[src/rtl/dc_out_cal.sv]
// dc_out_cal: per-channel gain/intercept calibration of DC offset words into saturated DAC codes.
// Define DC_SLEW_EN to add per-lane slew limiting of the output code (slew_step per valid pass).
module dc_out_cal #(
    parameter int NUM_CH    = 2,
    parameter int IN_W      = 16,
    parameter int DAC_W     = 12,
    parameter int SLOPE_W   = 16,
    parameter int CAL_SCALE = 11,
    parameter int IN_SHIFT  = 3,
    parameter int STEP_W    = 12
) (
    input  logic                      clk,
    input  logic                      reset,
    input  logic                      sample_tick,
    input  logic [NUM_CH-1:0]         enable,
    input  logic [NUM_CH*IN_W-1:0]    dc_ofs,
    input  logic [NUM_CH*SLOPE_W-1:0] slope,
    input  logic [NUM_CH*DAC_W-1:0]   intercept,
    input  logic                      clip_clr,
    input  logic [STEP_W-1:0]         slew_step,
    output logic [NUM_CH*DAC_W-1:0]   dac_word,
    output logic                      dac_valid,
    output logic [NUM_CH-1:0]         clip
);
    localparam int PROD_W = IN_W + SLOPE_W;
    localparam int SUM_W  = PROD_W + 1;
    localparam logic signed [SUM_W-1:0] MID_S = SUM_W'(2 ** (DAC_W - 1));
    localparam logic signed [SUM_W-1:0] MAX_S = SUM_W'((2 ** DAC_W) - 1);
    localparam logic [DAC_W-1:0] MID_CODE = {1'b1, {(DAC_W - 1){1'b0}}};
`ifdef DC_SLEW_EN
    localparam int CW = (DAC_W > STEP_W) ? DAC_W : STEP_W;
`endif

    // Pass-valid chain; the pipeline advances on these, independent of tick spacing.
    logic v1_reg, v2_reg, v3_reg, dac_valid_reg;

    always_ff @(posedge clk or posedge reset) begin
        if (reset) begin
            v1_reg        <= 1'b0;
            v2_reg        <= 1'b0;
            v3_reg        <= 1'b0;
            dac_valid_reg <= 1'b0;
        end else begin
            v1_reg        <= sample_tick;
            v2_reg        <= v1_reg;
            v3_reg        <= v2_reg;
            dac_valid_reg <= v3_reg;
        end
    end

    assign dac_valid = dac_valid_reg;

`ifndef DC_SLEW_EN
    logic unused_slew;
    assign unused_slew = ^slew_step;
`endif

    genvar gi;
    generate
        for (gi = 0; gi < NUM_CH; gi++) begin : g_lane
            logic signed [IN_W-1:0]    s1_reg;
            logic signed [SLOPE_W-1:0] slope1_reg;
            logic signed [DAC_W-1:0]   icpt1_reg, icpt2_reg;
            logic                      en1_reg, en2_reg, en3_reg;
            logic signed [PROD_W-1:0]  p2_reg;
            logic [DAC_W-1:0]          tgt3_reg;
            logic                      sat3_reg;
            logic [DAC_W-1:0]          code_reg;
            logic                      clip_reg;
            logic signed [PROD_W-1:0]  g;
            logic signed [SUM_W-1:0]   u;
            logic [DAC_W-1:0]          tgt_next;
            logic                      sat_next;
            logic [DAC_W-1:0]          code_next;

            // Calibrated code at one bit of headroom over the product, then clamp.
            always_comb begin
                g        = p2_reg >>> CAL_SCALE;
                u        = {g[PROD_W-1], g}
                         + {{(SUM_W - DAC_W){icpt2_reg[DAC_W-1]}}, icpt2_reg}
                         + MID_S;
                tgt_next = u[DAC_W-1:0];
                sat_next = 1'b0;
                if (u[SUM_W-1]) begin
                    tgt_next = '0;
                    sat_next = 1'b1;
                end else if (u > MAX_S) begin
                    tgt_next = '1;
                    sat_next = 1'b1;
                end
            end

`ifdef DC_SLEW_EN
            logic [CW-1:0] diff_w;
            logic [CW-1:0] step_w;

            // A zero step means unlimited; otherwise move at most step toward the target.
            always_comb begin
                step_w    = CW'(slew_step);
                diff_w    = (tgt3_reg >= code_reg) ? CW'(tgt3_reg - code_reg)
                                                   : CW'(code_reg - tgt3_reg);
                code_next = tgt3_reg;
                if (step_w != '0 && diff_w > step_w) begin
                    if (tgt3_reg > code_reg)
                        code_next = code_reg + step_w[DAC_W-1:0];
                    else
                        code_next = code_reg - step_w[DAC_W-1:0];
                end
            end
`else
            always_comb begin
                code_next = tgt3_reg;
            end
`endif

            always_ff @(posedge clk or posedge reset) begin
                if (reset) begin
                    s1_reg     <= '0;
                    slope1_reg <= '0;
                    icpt1_reg  <= '0;
                    icpt2_reg  <= '0;
                    en1_reg    <= 1'b0;
                    en2_reg    <= 1'b0;
                    en3_reg    <= 1'b0;
                    p2_reg     <= '0;
                    tgt3_reg   <= MID_CODE;
                    sat3_reg   <= 1'b0;
                    code_reg   <= MID_CODE;
                    clip_reg   <= 1'b0;
                end else begin
                    if (sample_tick) begin
                        s1_reg     <= $signed(dc_ofs[gi*IN_W +: IN_W]) >>> IN_SHIFT;
                        slope1_reg <= $signed(slope[gi*SLOPE_W +: SLOPE_W]);
                        icpt1_reg  <= $signed(intercept[gi*DAC_W +: DAC_W]);
                        en1_reg    <= enable[gi];
                    end
                    if (v1_reg) begin
                        p2_reg    <= PROD_W'(s1_reg) * PROD_W'(slope1_reg);
                        icpt2_reg <= icpt1_reg;
                        en2_reg   <= en1_reg;
                    end
                    if (v2_reg) begin
                        tgt3_reg <= tgt_next;
                        sat3_reg <= sat_next;
                        en3_reg  <= en2_reg;
                    end
                    if (v3_reg && en3_reg)
                        code_reg <= code_next;
                    // A new saturation event overrides a simultaneous clear.
                    clip_reg <= (clip_reg & ~clip_clr) | (v3_reg & en3_reg & sat3_reg);
                end
            end

            assign dac_word[gi*DAC_W +: DAC_W] = code_reg;
            assign clip[gi]                    = clip_reg;
        end
    endgenerate
endmodule

[config.mk]
export PLATFORM = ihp-sg13g2
export DESIGN_NAME = dc_out_cal
export DESIGN_NICKNAME = d
export VERILOG_FILES = /design/src/rtl/dc_out_cal.sv
export SDC_FILE = /design/constraint.sdc
export NUM_CORES = 2
export LEC_CHECK = 0
export BUFFER_PORTS_ARGS = -buffer_cell sg13g2_buf_4
export CAP_MARGIN = 10
export CORE_MARGIN = 24
export CORE_UTILIZATION = 50
export CTS_CLUSTER_DIAMETER = 80
export DETAILED_ROUTE_END_ITERATION = 8
export PLACE_DENSITY = 0.79
export SYNTH_ARGS = -nofsm -noshare
export SYNTH_HDL_FRONTEND = slang
export SYNTH_SLANG_ARGS = --single-unit
[constraint.sdc]
create_clock -name clk -period 4 [get_ports clk]
set_input_delay 0.2 -clock clk [delete_from_list [all_inputs] [get_ports clk]]
set_output_delay 0.2 -clock clk [all_outputs]
set_load 0.01 [all_outputs]
==> impl_metrics.py <==
metrics = {
    "power_and_ir_drop": {
        "ir_drop_mv": 16.9,
        "finalPower_uw": 21400,
        "p_leak_uw": 2.89,
        "p_per_area_nw_per_um2": 392,
    },
    "routing": {
        "viasPerCell": 5.97,
        "wl_um": 98200,
        "first_pass_iters": 5,
        "wl_metal4_um": 5180,
        "drc": 0,
        "vias": 26600,
        "metal3_length_um": 41900,
        "metal2_length_um": 51000,
        "wire_per_inst_um": 22.0,
        "ant_nets": 0,
        "drtIter0Drc": 1361,
    },
    "floorplanning": {
        "die_w_um": 360,
        "die_y_um": 360,
        "initial_core_util": 0.510,
        "io_pins": 133,
        "core_um2": 95500,
        "row_count": 81,
        "fp.dieArea_um2": 130000,
        "nWellTaps": 0,
    },
    "placement": {
        "gp_congestion": 0.514,
        "portBuffers": 114,
        "dp_slack_ps": -200,
        "dp.final_hpwl_um": 79600,
    },
    "synthesis": {
        "synth.net_count": 4072,
        "syn_inst": 3966,
        "ys_ff_latch": 204,
        "seq_area_frac_synth": 0.205,
        "ys_warn_count": 1,
        "synthFlopType": "dfrbpq_1",
        "synth.avg_cell_area_um2": 12.3,
        "ys_types": 36,
        "netlist_area_um2": 48700,
    },
    "cells_and_area": {
        "nNetsFinal": 4552,
        "drive_above_1_share": 0.0770,
        "syn_to_final_growth_pct": 12.0,
        "final_util": 0.571,
        "multi_input_area_um2": 34800,
        "seqCellArea_um2": 10000,
        "layout_common_cells": "651 x nand2_1, 634 x xnor2_1, 558 x buf_1",
        "antenna_cells": 0,
        "largest_reg_flops": 36,
        "final_common_cell": "nand2_1",
        "n_fill_cell": 5345,
    },
    "critical_path": {
        "crit_type": "reg -> reg",
        "max_stage_delay_ps": 290,
        "cp_data_required_time_ps": 4150,
        "critPathLaunchType": "register",
        "rr_worst_depth": 39,
        "timing.critical_path.mode_cell": "buf_1",
        "worstPathArrival_ps": 4320,
        "worstSetupEndpointType": "register",
        "r2r_slack_ps": -170,
        "r2r_end": "g_lane[0].p2_reg[16]$_DFFE_PP0P_",
        "cp_slowest_cell": "dfrbpq_1",
        "cp_max_fo": 7,
        "rr_startpoint": "g_lane[0].slope1_reg[5]$_DFFE_PP0P_",
    },
    "outcome": {
        "violations": "setup timing",
        "status": "complete, but fails checks",
    },
    "timing": {
        "drv_fanout": 0,
        "tightest_slew_ps": 359,
        "setup_ws_ps": -173,
        "period_minus_slack_ps": 4170,
        "max_freq_mhz": 240,
        "finalSetupViolCount": 7,
        "slew_headroom": 0.857,
        "grt_setup_unrepaired": "yes",
        "finalHoldViolations": 0,
        "fin_crit_sh": 1.04,
        "final_max_slew_viol_count": 0,
        "final.setup_skew_ps": 14.0,
    },
    "clock_network": {
        "cts_buffer_depth": 3,
        "clkSlewWorstSetupHoldPaths_ps": 20,
        "cts_sinks": 204,
        "cts_buffers": 39,
        "cts_root_buffer": "buf_16",
        "cts_tree": "done",
        "clk_latency_ps": 270,
        "htree_levels": 3,
    },
    "grt": {
        "grt.total_usage": 0.0944,
        "grt_pass1_vias": 25000,
        "grt_pass1_wl_um": 155000,
        "antenna_found_initial": 0,
        "grt_max_degree": 9,
        "overflow": 0,
    },
    "hold_path": {
        "whs_path_depth": 1,
        "worst_hold_path.endpoint": "v1_reg$_DFF_PP0_",
        "hold_path.class": "in -> reg",
        "min_from": "sample_tick",
    },
    "run": {
        "maxCapViolCount": 0,
    },
}
==> power by group <==
part | total (uW) | internal [uW] | switching, uW
sequential | 3950 | 3670 | 278
combinational | 15100 | 7160 | 7990
clock | 2310 | 1590 | 718
==> worst max path at each step <==
stage                                              from                          endpoint  cells after the start  slack (ps)
finish              g_lane[0].slope1_reg[5]$_DFFE_PP0P_  g_lane[0].p2_reg[16]$_DFFE_PP0P_                     39        -170
CTS                 g_lane[0].slope1_reg[2]$_DFFE_PP0P_  g_lane[0].p2_reg[27]$_DFFE_PP0P_                     30          -7
global route        g_lane[0].slope1_reg[3]$_DFFE_PP0P_  g_lane[0].p2_reg[16]$_DFFE_PP0P_                     36        -520
floorplan                                         reset               dac_valid$_DFF_PP0_                      1         130
global placement        g_lane[1].s1_reg[3]$_DFFE_PP0P_  g_lane[1].p2_reg[28]$_DFFE_PP0P_                     30           4
detailed placement      g_lane[0].s1_reg[3]$_DFFE_PP0P_  g_lane[0].p2_reg[27]$_DFFE_PP0P_                     30        -200
==> worst max-delay path: cells and delay by family (launching register included) <==
| family | cells | cell delay, ps |
|---|---|---|
| AND/OR/NAND/NOR | 4 | 250 |
| AO/OA/AOI/OAI | 7 | 890 |
| flip-flops | 1 | 290 |
| XOR/XNOR | 7 | 1060 |
| buffers and inverters | 21 | 1540 |
==> metal layers <==
metal   part of all wire  track usage
Metal2              0.52        0.234
Metal4             0.053      0.00307
Metal5            0.0011            0
Metal3              0.43        0.149
==> final cells by class <==
cell class | instances | share of cell area
Sequential cell | 204 | 0.184
Clock buffer | 44 | 0.0362
Clock inverter | 6 | 0.000731
Timing Repair Buffer | 777 | 0.128
Multi-Input combinational cell | 3295 | 0.638
Inverter | 129 | 0.0129
==> cell families (layout without fill, tap and decap cells) <==
| family | Yosys count | count (layout) | synth area share |
|---|---|---|---|
| AO/OA/AOI/OAI | 855 | 855 | 0.171 |
| AND/OR/NAND/NOR | 1481 | 1481 | 0.245 |
| buffers and inverters | 467 | 956 | 0.0830 |
| XOR/XNOR | 827 | 827 | 0.246 |
| multiplexers | 132 | 132 | 0.0491 |
| flip-flops | 204 | 204 | 0.205 |
==> cells in the mapped netlist, types with 6 or more instances <==
library cell / number / share of area
nand3b_1: 14 / 0.0036
nand4_1: 37 / 0.0083
a21oi_1: 220 / 0.041
and4_1: 9 / 0.0027
buf_1: 234 / 0.035
nand3_1: 43 / 0.0080
and2_1: 104 / 0.019
a22oi_1: 78 / 0.017
mux2_1: 132 / 0.049
nor2_1: 309 / 0.046
buf_2: 40 / 0.0074
nor2b_1: 50 / 0.0093
a221oi_1: 25 / 0.0074
buf_4: 30 / 0.0089
or2_1: 101 / 0.019
a21o_1: 73 / 0.019
xor2_1: 193 / 0.057
nand2_2: 8 / 0.0018
dfrbpq_1: 204 / 0.21
inv_1: 129 / 0.014
or3_1: 8 / 0.0021
nand2b_1: 88 / 0.016
nand2_1: 664 / 0.099
nor3_1: 26 / 0.0048
xnor2_1: 634 / 0.19
a21oi_2: 6 / 0.0018
buf_8: 32 / 0.015
o21ai_1: 451 / 0.084
and3_1: 9 / 0.0023
==> metrics by stage <==
step           hold slack (ps)  TNS, ps  std cells  cell area [um^2]
2_1_floorplan              191        0       3966             48700
3_3_place_gp               246        0       4313             51500
3_5_place_dp               250    -1460       4314             51500
4_1_cts                   19.8    -7.01       4380             53700
5_1_grt                   12.9    -4680       4455             54600
6_report                  83.5     -443       4455             54600
==> timing repair <==
| item | in CTS | in global routing |
|---|---|---|
| pin swaps | 29 | 114 |
| setup buffers | 16 | 77 |
| hold buffers | 0 | 0 |
| endpoints found under the setup margin | 10 | 19 |
| endpoints found under the hold margin | 0 | 0 |
| gates resized for setup | 17 | 94 |
| gates cloned | 0 | 0 |
Power figures use the tool's default switching activity.
